`config.mk`:
```
export PLATFORM = asap7
export DESIGN_NAME = rr_mux_arbiter
export DESIGN_NICKNAME = d
export VERILOG_FILES = /design/src/rtl/rr_mux_arbiter.sv
export SDC_FILE = /design/constraint.sdc
export NUM_CORES = 1
export LEC_CHECK = 0
export ABC_AREA = 0
export BUFFER_PORTS_ARGS = -buffer_cell BUFx2_ASAP7_75t_R
export CORE_UTILIZATION = 30
export CORNER = BC
export CTS_BUF_LIST = BUFx4_ASAP7_75t_R BUFx8_ASAP7_75t_R
export CTS_CLUSTER_SIZE = 25
export DETAILED_ROUTE_END_ITERATION = 7
export RECOVER_POWER = 50
export SKIP_LAST_GASP = 1
export SYNTH_ARGS = -nofsm -noshare
export SYNTH_HDL_FRONTEND = slang
export SYNTH_SLANG_ARGS = --single-unit
```
`constraint.sdc`:
```
# times in ps, capacitances in fF
create_clock -name clk -period 250 [get_ports clk]
set_clock_uncertainty 10 [all_clocks]
set_input_delay 12.5 -clock clk [delete_from_list [all_inputs] [get_ports clk]]
set_output_delay 12.5 -clock clk [all_outputs]
set_load 2 [all_outputs]
```
`src/rtl/rr_mux_arbiter.sv`:
```
// rtl/rr_mux_arbiter.sv - round-robin arbiter driving the shared 4:1 one-bit mux path
module rr_mux_arbiter #(
    parameter int MAX_HOLD = 8
) (
    input  logic       clk,
    input  logic       rst_n,
    input  logic [3:0] req,
    input  logic       done,
    input  logic       A,
    input  logic       B,
    input  logic       C,
    input  logic       D,
    output logic [3:0] grant,
    output logic       select1,
    output logic       select2,
    output logic       busy,
    output logic       q
);

    localparam int CW = $clog2(MAX_HOLD);
    localparam logic [CW-1:0] LAST = CW'(MAX_HOLD - 1);

    typedef enum logic {IDLE, GRANT} state_t;

    state_t        state;
    logic [1:0]    ptr;
    logic [CW-1:0] cnt;

    logic [1:0] owner;
    logic [3:0] data;
    logic       found;
    logic [1:0] pick;
    logic [1:0] cand;
    logic       release_now;

    // The selects double as the owner index while a grant is active.
    assign owner = {select1, select2};
    assign data  = {D, C, B, A};
    assign busy  = |grant;

    always_comb begin
        found = 1'b0;
        pick  = ptr;
        cand  = ptr;
        for (int i = 0; i < 4; i++) begin
            cand = ptr + 2'(i);
            if (!found && req[cand]) begin
                found = 1'b1;
                pick  = cand;
            end
        end
    end

    assign release_now = done || !req[owner] || (cnt == LAST);

    always_ff @(posedge clk or negedge rst_n) begin
        if (!rst_n) begin
            state   <= IDLE;
            grant   <= 4'b0000;
            select1 <= 1'b0;
            select2 <= 1'b0;
            q       <= 1'b0;
            ptr     <= 2'd0;
            cnt     <= '0;
        end else begin
            case (state)
                IDLE: begin
                    q <= 1'b0;
                    if (found) begin
                        state              <= GRANT;
                        grant              <= 4'b0001 << pick;
                        {select1, select2} <= pick;
                        ptr                <= pick + 2'd1;
                        cnt                <= '0;
                    end
                end
                GRANT: begin
                    q <= data[owner];
                    // Selects hold their value through the dead cycle that follows.
                    if (release_now) begin
                        state <= IDLE;
                        grant <= 4'b0000;
                    end else begin
                        cnt <= cnt + CW'(1);
                    end
                end
                default: state <= IDLE;
            endcase
        end
    end

endmodule

```
==> reports/metrics.cfg, run 1 <==
[run]
max_cap_viol_count = 0

[final_layout]
seqCellArea_um2 = 4.93
final_util = 0.431
finalNonFillerCells = 158
final_area_um2 = 14.5
fillCellCount = 190
diodes = 0
multi_input_comb_area_um2 = 4.99
drive_gt1_frac = 0.371
area_growth_pct = 34.1
nets = 128

[outcome]
status = complete, no violations

[die]
ios = 19
start_util = 0.321
die_x_um = 8.01
die-area_um2 = 64.1
row_count = 21
die_height_um = 8.01
core_area_um2 = 33.7

[cts]
cts.path.max_buffers = 2
htreeDepth = 1
clkLatencyLatePin_ps = 36
cts.sinks = 13
clk_pin_slew_ps = 12
cts_root_buf = BUFx4
cts_made_buffers = 3
cts_tree = built
ctsResizeCount = 0

[grt]
grt_max_degree = 14
grt_pass1_wl_um = 340
grt_usage = 0.0409
gr-total-overflow = 0
grt_pass1_vias = 813

[setup_path]
cp_data_arrival_time_ps = 213
start_kind = register
critical_path_class = register to register
reg2reg_from = select1
crit_path_start = select1
crit_path_end_kind = register
crit_required_ps = 262
critical_path_peak_fanout = 8

[drt]
postRouteAntennaNets = 0
post_drt_via_cell_ratio = 5.37
post_drt_wl_per_cell_um = 1.26
vias = 849
drt_iter0_drc = 21
firstDrtPassIters = 2
wl_m4_um = 13
top_layer_used = M5
routed_wl_um = 199
drc = 0
wl_m2_um = 82
m3_length_um = 91

[sta]
finalSetupViolCount = 0
fin_hold_ws_ps = 2.66
fmax_mhz = 4980
timing.final.crit_share = 0.804
worst_pin_slew_ps = 50.6
setup_tns_ps = 0
rsz0062_at_grt = false
fin_ws_ps = 49.0
max_slew_margin = 0.842
maxSlewViolCount = 0
period_minus_slack_ps = 201
finalHoldViolations = 0

[yosys]
synth.distinct_cells = 25
seq_area_frac_synth = 0.456
ys_ff_latch = 13
synth_area_um2 = 10.8
yosys_warnings = 1
syn_avg_cell_area_um2 = 0.139
synth_cells = 78

[place]
routabilityCongestion = 0.466
place_ws_ps = 51.3
hpwl_um = 162
io_buffer_count = 18
dpl.cell_count = 149
placed_cell_area_um2 = 13.7

[pwr]
p_leak_nw = 6.38
vdd_drop_max_mv = 5.23
powerDensity_nw_per_um2 = 30300
fin_total_pwr_uw = 440

[worst_hold_path]
hp-class = input port to asynchronous set/reset pin

state kept, by name (all words and copies together) (netlist names):
signal,cells
grant,4
cnt,3
ptr,2
q,1
select1,1
select2,1
state,1
what timing repair did:
action	in CTS	in global routing
hold endpoints to repair	15	0
hold buffers	5	0
setup endpoints to repair	0	0
setup buffers	0	0
layer usage:
layer  up-vias  track usage
M6           0            0
M5           0       0.0270
M7           -            0
M4          15       0.0113
M3          42       0.0716
M1         327            -
M2         465       0.0929
power by group:
| group | switching (mW) | internal, mW |
|---|---|---|
| clock network | 0.0246 | 0.0380 |
| registers | 0.0440 | 0.118 |
| logic | 0.110 | 0.105 |
| total | 0.178 | 0.262 |
critical path: stages (launching register included):
cell and delay (ps):
DFFASRHQNx1 61, NAND2x1 9, OA211x2 26, OR5x1 45, OA21x2 25, OAI22x1 11
cell usage after synthesis:
cell,count,area [um^2]
AND2x2,3,0.262
AND3x1,1,0.0875
AND3x2,1,0.102
AND4x1,1,0.102
AO21x1,4,0.350
AO221x1,2,0.292
AOI21x1,1,0.117
AOI22x1,1,0.146
BUFx6f,1,0.146
DFFASRHQNx1,13,4.93
INVx1,15,0.656
INVx2,1,0.0583
NAND2x1,7,0.612
NAND3x1,1,0.160
OA211x2,4,0.467
OA21x2,3,0.306
OAI21x1,7,0.816
OAI22x1,2,0.292
OR2x2,2,0.175
OR2x4,1,0.117
OR3x1,3,0.262
OR3x2,1,0.102
OR4x1,1,0.102
OR5x1,1,0.117
TIEHIx1,1,0.0437
cells in the final DEF, fill, tap and decap left out:
cell type and count:
NAND2x1 7, AND4x1 1, AND3x1 1, BUFx2 23
OA211x2 4, AOI21x1 1, TIEHIx1 13, AND3x2 1
OR2x4 1, OR3x1 3, AOI22x1 1, INVx2 1
AND2x2 3, OAI22x1 2, AO21x1 4, DFFASRHQNx1 13
OAI21x1 7, OR4x1 1, BUFx4 4, OA21x2 3
OR5x1 1, OR3x2 1, OR2x2 2, NAND3x1 1
AO221x1 2, INVx1 15
cell type report:
type                       count  share of cell area
clock buffer                   4              0.0281
inverter                      16              0.0492
sequential                    13               0.340
multi-input combinational     47               0.344
tap                           42              0.0844
timing repair buffer          23               0.116
tie                           13              0.0392
worst paths after layout:
path,depth (start not counted),end,slack [ps]
max,5,grant[1],49
min,4,select2,3
max reg2reg,5,grant[1],49
min reg2reg,1,cnt[2],29
max in group asynchronous,4,ptr[1],217
min in group clk,4,cnt[1],4
logic make-up (layout without fill, tap and decap cells):
logic type,count (synthesis),count (layout),share of synthesized area
flip-flops,13,13,0.456
AND/OR/NAND/NOR,23,23,0.204
other,1,13,0.00404
AO/OA/AOI/OAI,24,24,0.257
buffers and inverters,17,43,0.0795
No activity file was read; power rests on OpenSTA's default activity.
==> inputs of run 2 (changes only) <==
- ABC_AREA: 0 -> 1
- clock period: 250 -> 210 ps (I/O delays scaled with it)
==> reports/metrics.cfg, run 2 <==
[outcome]
status = complete, but fails checks
violations = setup timing

[yosys]
synth_top_cells_by_count = 21 x INVx1, 17 x NAND2x1, 14 x NOR2x1, 13 x DFFASRHQNx1, 13 x OAI21x1
yosys.area.top_type = DFFASRHQNx1
ys_ff_latch = 13  ; unchanged
synthTopCellsByArea = DFFASRHQNx1 31%, OAI21x1 9.6%, NAND2x1 9.4%
seq_area_frac_synth = 0.311  ; -0.144
synth_area_um2 = 15.8  ; +46%
async_flop_share = 1.00  ; unchanged
synth.distinct_cells = 27  ; +8.0%
synth-main-ff-cell = DFFASRHQNx1
yosysMostFrequentCell = INVx1
yosysTopAreaCellShare = 0.311  ; -0.144
yosys_warnings = 1  ; unchanged
syn_avg_cell_area_um2 = 0.126  ; -9.4%
synth_cells = 126  ; +62%

[final_layout]
largest_reg_flops = 4  ; unchanged
mostFrequentLayoutCells = 25 x BUFx2, 19 x INVx1, 18 x BUFx3
top_register = grant
area_growth_pct = 39.9
layout_commonest_cell = BUFx2
diodes = 0  ; unchanged
nets = 199  ; +55%
final_area_um2 = 22.1  ; +53%
reg_top3 = grant x4, cnt x3, ptr x2
drive_gt1_frac = 0.444  ; +0.0732
finalNonFillerCells = 239  ; +51%

[drt]
firstDrtPassIters = 2  ; unchanged
drc = 0  ; unchanged
wl_m2_um = 117  ; +43%
post_drt_via_cell_ratio = 5.00  ; -6.9%
m3_length_um = 142  ; +56%
drt_iter0_drc = 4  ; -81%
post_drt_wl_per_cell_um = 1.22  ; -3.3%
top_layer_used = M5
postRouteAntennaNets = 0  ; unchanged
routed_wl_um = 291  ; +46%
wl_m4_um = 15  ; +15%
vias = 1196  ; +41%

[setup_path]
start_kind = register
crit_path_start = ptr[0]
crit_top_cell = NAND2x2
cp_data_arrival_time_ps = 255  ; +42 ps
critical_path_class = register to register
reg2reg_from = ptr[0]
slowest_stage = DFFASRHQNx1
crit_required_ps = 224  ; -38 ps
crit_chain = BUFx6f, XOR2x2, OAI21x1, NAND2x2, NAND3x2, OR2x6, NAND2x2, INVx4, AO21x1, AOI21x1
critical_path_peak_fanout = 5  ; -3
slowest_delay_ps = 46  ; -14 ps
crit_path_end_kind = register

[place]
placed_cell_area_um2 = 20.7  ; +51%
dpl.cell_count = 224  ; +50%
routabilityCongestion = 0.532  ; +14%
io_buffer_count = 18  ; unchanged
hpwl_um = 253  ; +56%

[worst_hold_path]
hp-class = input port to asynchronous set/reset pin

[grt]
grt_max_degree = 14  ; unchanged
gr-total-overflow = 0  ; unchanged
grt_pass1_vias = 1171  ; +44%
grt_usage = 0.0460  ; +0.00519
grt_pass1_wl_um = 513  ; +51%

[sta]
rsz0062_at_grt = true
worst_pin_slew_ps = 42.8  ; -7.79 ps
period_minus_slack_ps = 241  ; +39.6 ps
fin_ws_ps = -30.6  ; -79.6 ps
finalHoldViolations = 0  ; unchanged
max_slew_margin = 0.866  ; +0.0243
fin_hold_ws_ps = 0.767  ; -1.89 ps
fmax_mhz = 4160  ; -16%
timing.final.crit_share = 1.15  ; +0.342
finalSetupViolCount = 12  ; +12
maxSlewViolCount = 0  ; unchanged

[die]
core_area_um2 = 50.8  ; +51%
ios = 19  ; unchanged
start_util = 0.312  ; -0.00949
row_count = 26  ; +24%
die-area_um2 = 85.8  ; +34%
die_height_um = 9.26  ; +16%
die_x_um = 9.26  ; +16%

[cts]
clkLatencyLatePin_ps = 36  ; about the same
clk_pin_slew_ps = 13  ; about the same
cts_tree = built
htreeDepth = 1  ; unchanged
cts_made_buffers = 3  ; unchanged
cts.path.max_buffers = 2  ; unchanged
cts.sinks = 13  ; unchanged
cts_root_buf = BUFx4

[run]
max_cap_viol_count = 0  ; unchanged

==> run 2: cell count changes after synthesis, moves of 4 or more <==
cell | before | now
OA211x2 | 4 | 0
NAND2x2 | 0 | 5
NOR2x1 | 0 | 14
NAND2x1 | 7 | 17
INVx1 | 15 | 21
AOI21x1 | 1 | 7
OAI21x1 | 7 | 13
==> run 2: timing repair <==
| item | 4_1_cts | 5_1_grt |
|---|---|---|
| hold buffers | 6 | 0 |
| gates resized for setup | 1 | 1 |
| cloned | 1 | 0 |
| endpoints found under the hold margin | 15 | 0 |
| setup endpoints to repair | 12 | 12 |
| pin swaps | 8 | 1 |
| setup buffers | 4 | 0 |
==> run 2: worst max-delay path: cells and delay by family (launching register included) <==
family / cells / cell delay [ps]
AO/OA/AOI/OAI: 3 / 42
AND/OR/NAND/NOR: 4 / 65
XOR/XNOR: 1 / 29
flip-flops: 1 / 46
buffers and inverters: 2 / 32
==> run 2: metrics by stage <==
step	setup slack, ps	TNS, ps	utilization
after floorplan	-26.5	-256	-
after global placement	-27.0	-258	0.408
after detailed placement	-29.2	-275	0.408
after CTS	-30.0	-306	0.436
after global routing	-36.5	-387	0.436
final	-30.6	-311	0.436
==> run 2: kinds of logic after synthesis <==
group	count (synthesis)	share of synthesized area
simple gates	48	0.324
xor+xnor	3	0.0304
buf+inv	27	0.0939
flops	13	0.311
other cells	1	0.00276
compound gates	34	0.238
==> run 2: cell type report <==
class / instances / area (um^2)
well taps: 52 / 1.52
flip-flops and latches: 13 / 4.93
inverters: 25 / 1.25
clock buffers: 4 / 0.408
repair buffers: 47 / 3.98
tie cells: 13 / 0.569
fillers: 265 / 28.6
multi-input cells: 85 / 9.49
==> run 2: final timing paths <==
path,end,slack (ps),cells after the start
max in group asynchronous,q,179,4
worst max-delay path,cnt[1],-31,10
worst min register to register,cnt[2],30,1
worst max register to register,cnt[1],-31,10
worst min-delay path,ptr[1],0.8,4
min in group clk,q,4,4
==> run 2: metal layers <==
layer | vias to the layer above | GRT usage
M1 | 498 | -
M2 | 644 | 0.0960
M3 | 39 | 0.0924
M4 | 15 | 0.0132
M5 | 0 | 0.0227
M6 | 0 | 0
M7 | - | 0
Power of run 2 is not shown: default switching activity piles up to over one toggle a cycle in this logic, so the estimate is an artifact.
==> inputs of run 3 (changes only) <==
==> constraint.sdc (replaced) <==
# times in ps, capacitances in fF
create_clock -name clk -period 210 [get_ports clk]
set_clock_uncertainty 10 [all_clocks]
set_input_delay 31.5 -clock clk [delete_from_list [all_inputs] [get_ports clk]]
set_output_delay 31.5 -clock clk [all_outputs]
set_load 2 [all_outputs]
==> reports/metrics.cfg, run 3 (synthesis gave the netlist of run 2 again) <==
[final_layout]
largest_reg_flops = 4  ; unchanged
drive_gt1_frac = 0.474  ; +0.0298
seqCellArea_um2 = 4.93  ; unchanged
layout_commonest_cell = BUFx3
top_register = grant
area_growth_pct = 44.2
mostFrequentLayoutCells = 24 x BUFx3, 21 x BUFx2, 19 x INVx1
diodes = 0  ; unchanged
reg_top3 = grant x4, cnt x3, ptr x2
fillCellCount = 259  ; -2.3%
nets = 202  ; +1.5%
final_util = 0.449  ; +0.0135
multi_input_comb_area_um2 = 9.80  ; +3.2%
final_area_um2 = 22.8  ; +3.1%

[cts]
cts_tree = built
cts_made_buffers = 3  ; unchanged
clk_pin_slew_ps = 13  ; about the same
cts_root_buf = BUFx4
cts.sinks = 13  ; unchanged
cts.path.max_buffers = 2  ; unchanged
clkLatencyLatePin_ps = 36  ; about the same
htreeDepth = 1  ; unchanged

[setup_path]
reg2reg_from = ptr[0]
r2r_end = select1
cp_data_arrival_time_ps = 254  ; about the same
crit_required_ps = 225  ; about the same
reg2reg_depth = 10  ; unchanged
critical_path_class = register to register
crit_path_end_kind = register
reg2reg_slack_ps = -30  ; about the same
start_kind = register
critical_path_peak_fanout = 5  ; unchanged

[place]
hpwl_um = 245  ; -2.9%
routabilityCongestion = 0.525  ; -1.4%
io_buffer_count = 18  ; unchanged
placed_cell_area_um2 = 21.3  ; +2.8%

[die]
core_area_um2 = 50.8  ; unchanged
ios = 19  ; unchanged
die_height_um = 9.26  ; unchanged
die_x_um = 9.26  ; unchanged
row_count = 26  ; unchanged
start_util = 0.312  ; unchanged
die-area_um2 = 85.8  ; unchanged

[grt]
m3_usage = 0.0957  ; +0.00328
gr-usage-m4 = 0.0137  ; +0.000472
grt_usage = 0.0480  ; +0.00194
grt_max_degree = 11  ; -3
use_m2 = 0.106  ; +0.0100
grt_pass1_wl_um = 542  ; +5.7%
grt_pass1_vias = 1239  ; +5.8%
gr-total-overflow = 0  ; unchanged
grt.busiest_layer = M2

[drt]
firstDrtPassIters = 2  ; unchanged
post_drt_via_cell_ratio = 4.95  ; -0.99%
drc = 0  ; unchanged
postRouteAntennaNets = 0  ; unchanged
post_drt_wl_per_cell_um = 1.20  ; -1.6%
routed_wl_um = 290  ; -0.34%
drt_iter0_drc = 19  ; +15
vias = 1199  ; +0.25%

[sta]
max_slew_margin = 0.882  ; +0.0159
finalHoldViolations = 0  ; unchanged
fin_hold_ws_ps = 1.32  ; +0.554 ps
rsz0062_at_grt = true
timing.final.crit_share = 1.14  ; -0.00297
finalSetupViolCount = 12  ; unchanged
maxSlewViolCount = 0  ; unchanged
fmax_mhz = 4170  ; +0.26%
worst_pin_slew_ps = 37.7  ; -5.08 ps
fin_ws_ps = -30.0  ; +0.623 ps
period_minus_slack_ps = 240  ; -0.623 ps

[outcome]
violations = setup timing
status = complete, but fails checks

[run]
max_cap_viol_count = 0  ; unchanged

[worst_hold_path]
hp-class = input port to asynchronous set/reset pin

## run 3: changes by cell type in the layout (fill, tap and decap cells not counted)
cell | before | now
NOR2x2 | 2 | 5
NAND3x2 | 1 | 2
NAND3x1 | 2 | 1
BUFx2 | 25 | 21
NOR2x1 | 13 | 10
BUFx3 | 18 | 24
BUFx6f | 4 | 5
## run 3: metrics by stage
stage / setup WS [ps] / cells / TNS [ps]
finish: -30.0 / 242 / -296
global route: -37.3 / 242 / -385
CTS: -29.2 / 240 / -293
detailed placement: -28.2 / 230 / -276
global placement: -26.7 / 230 / -256
floorplan: -26.5 / 138 / -256
## run 3: worst max-delay path by stage
| stage | startpoint | end | slack, ps | cells after the start |
|---|---|---|---|---|
| global route | ptr[0] | select1 | -37 | 10 |
| global placement | ptr[0] | cnt[1] | -27 | 10 |
| floorplan | ptr[0] | cnt[1] | -27 | 10 |
| CTS | ptr[0] | ptr[1] | -29 | 12 |
| finish | ptr[0] | select1 | -30 | 10 |
| detailed placement | ptr[0] | ptr[1] | -28 | 12 |
## run 3: metal layers
layer,share of wire,routed length (um)
M4,0.072,21
M3,0.50,144
M2,0.39,112
M7,0,0
M5,0.041,12
M6,0,0
## run 3: final cells by class
type	count	share of cell area
clock buffers	4	0.0179
multi-input cells	85	0.429
repair buffers	50	0.191
flip-flops and latches	13	0.216
inverters	25	0.0549
tie cells	13	0.0249
well taps	52	0.0664
## run 3: repair_timing
| item | CTS | global route |
|---|---|---|
| cloned | 1 | 0 |
| resized for setup | 1 | 6 |
| pin swaps | 8 | 9 |
| setup buffers | 2 | 2 |
| hold endpoints to repair | 13 | 0 |
| setup endpoints to repair | 12 | 12 |
| hold buffers | 3 | 0 |
## run 3: critical path, cell delays in order, from the launching register on
cell,delay [ps]
DFFASRHQNx1,47
BUFx6f,20
XOR2x2,29
OAI21x1,13
NAND2x2,15
NAND3x2,13
OR2x6,22
NAND2x2,14
BUFx3,18
AND2x2,14
AO21x1,11
Power of run 3 is left out for the same reason.
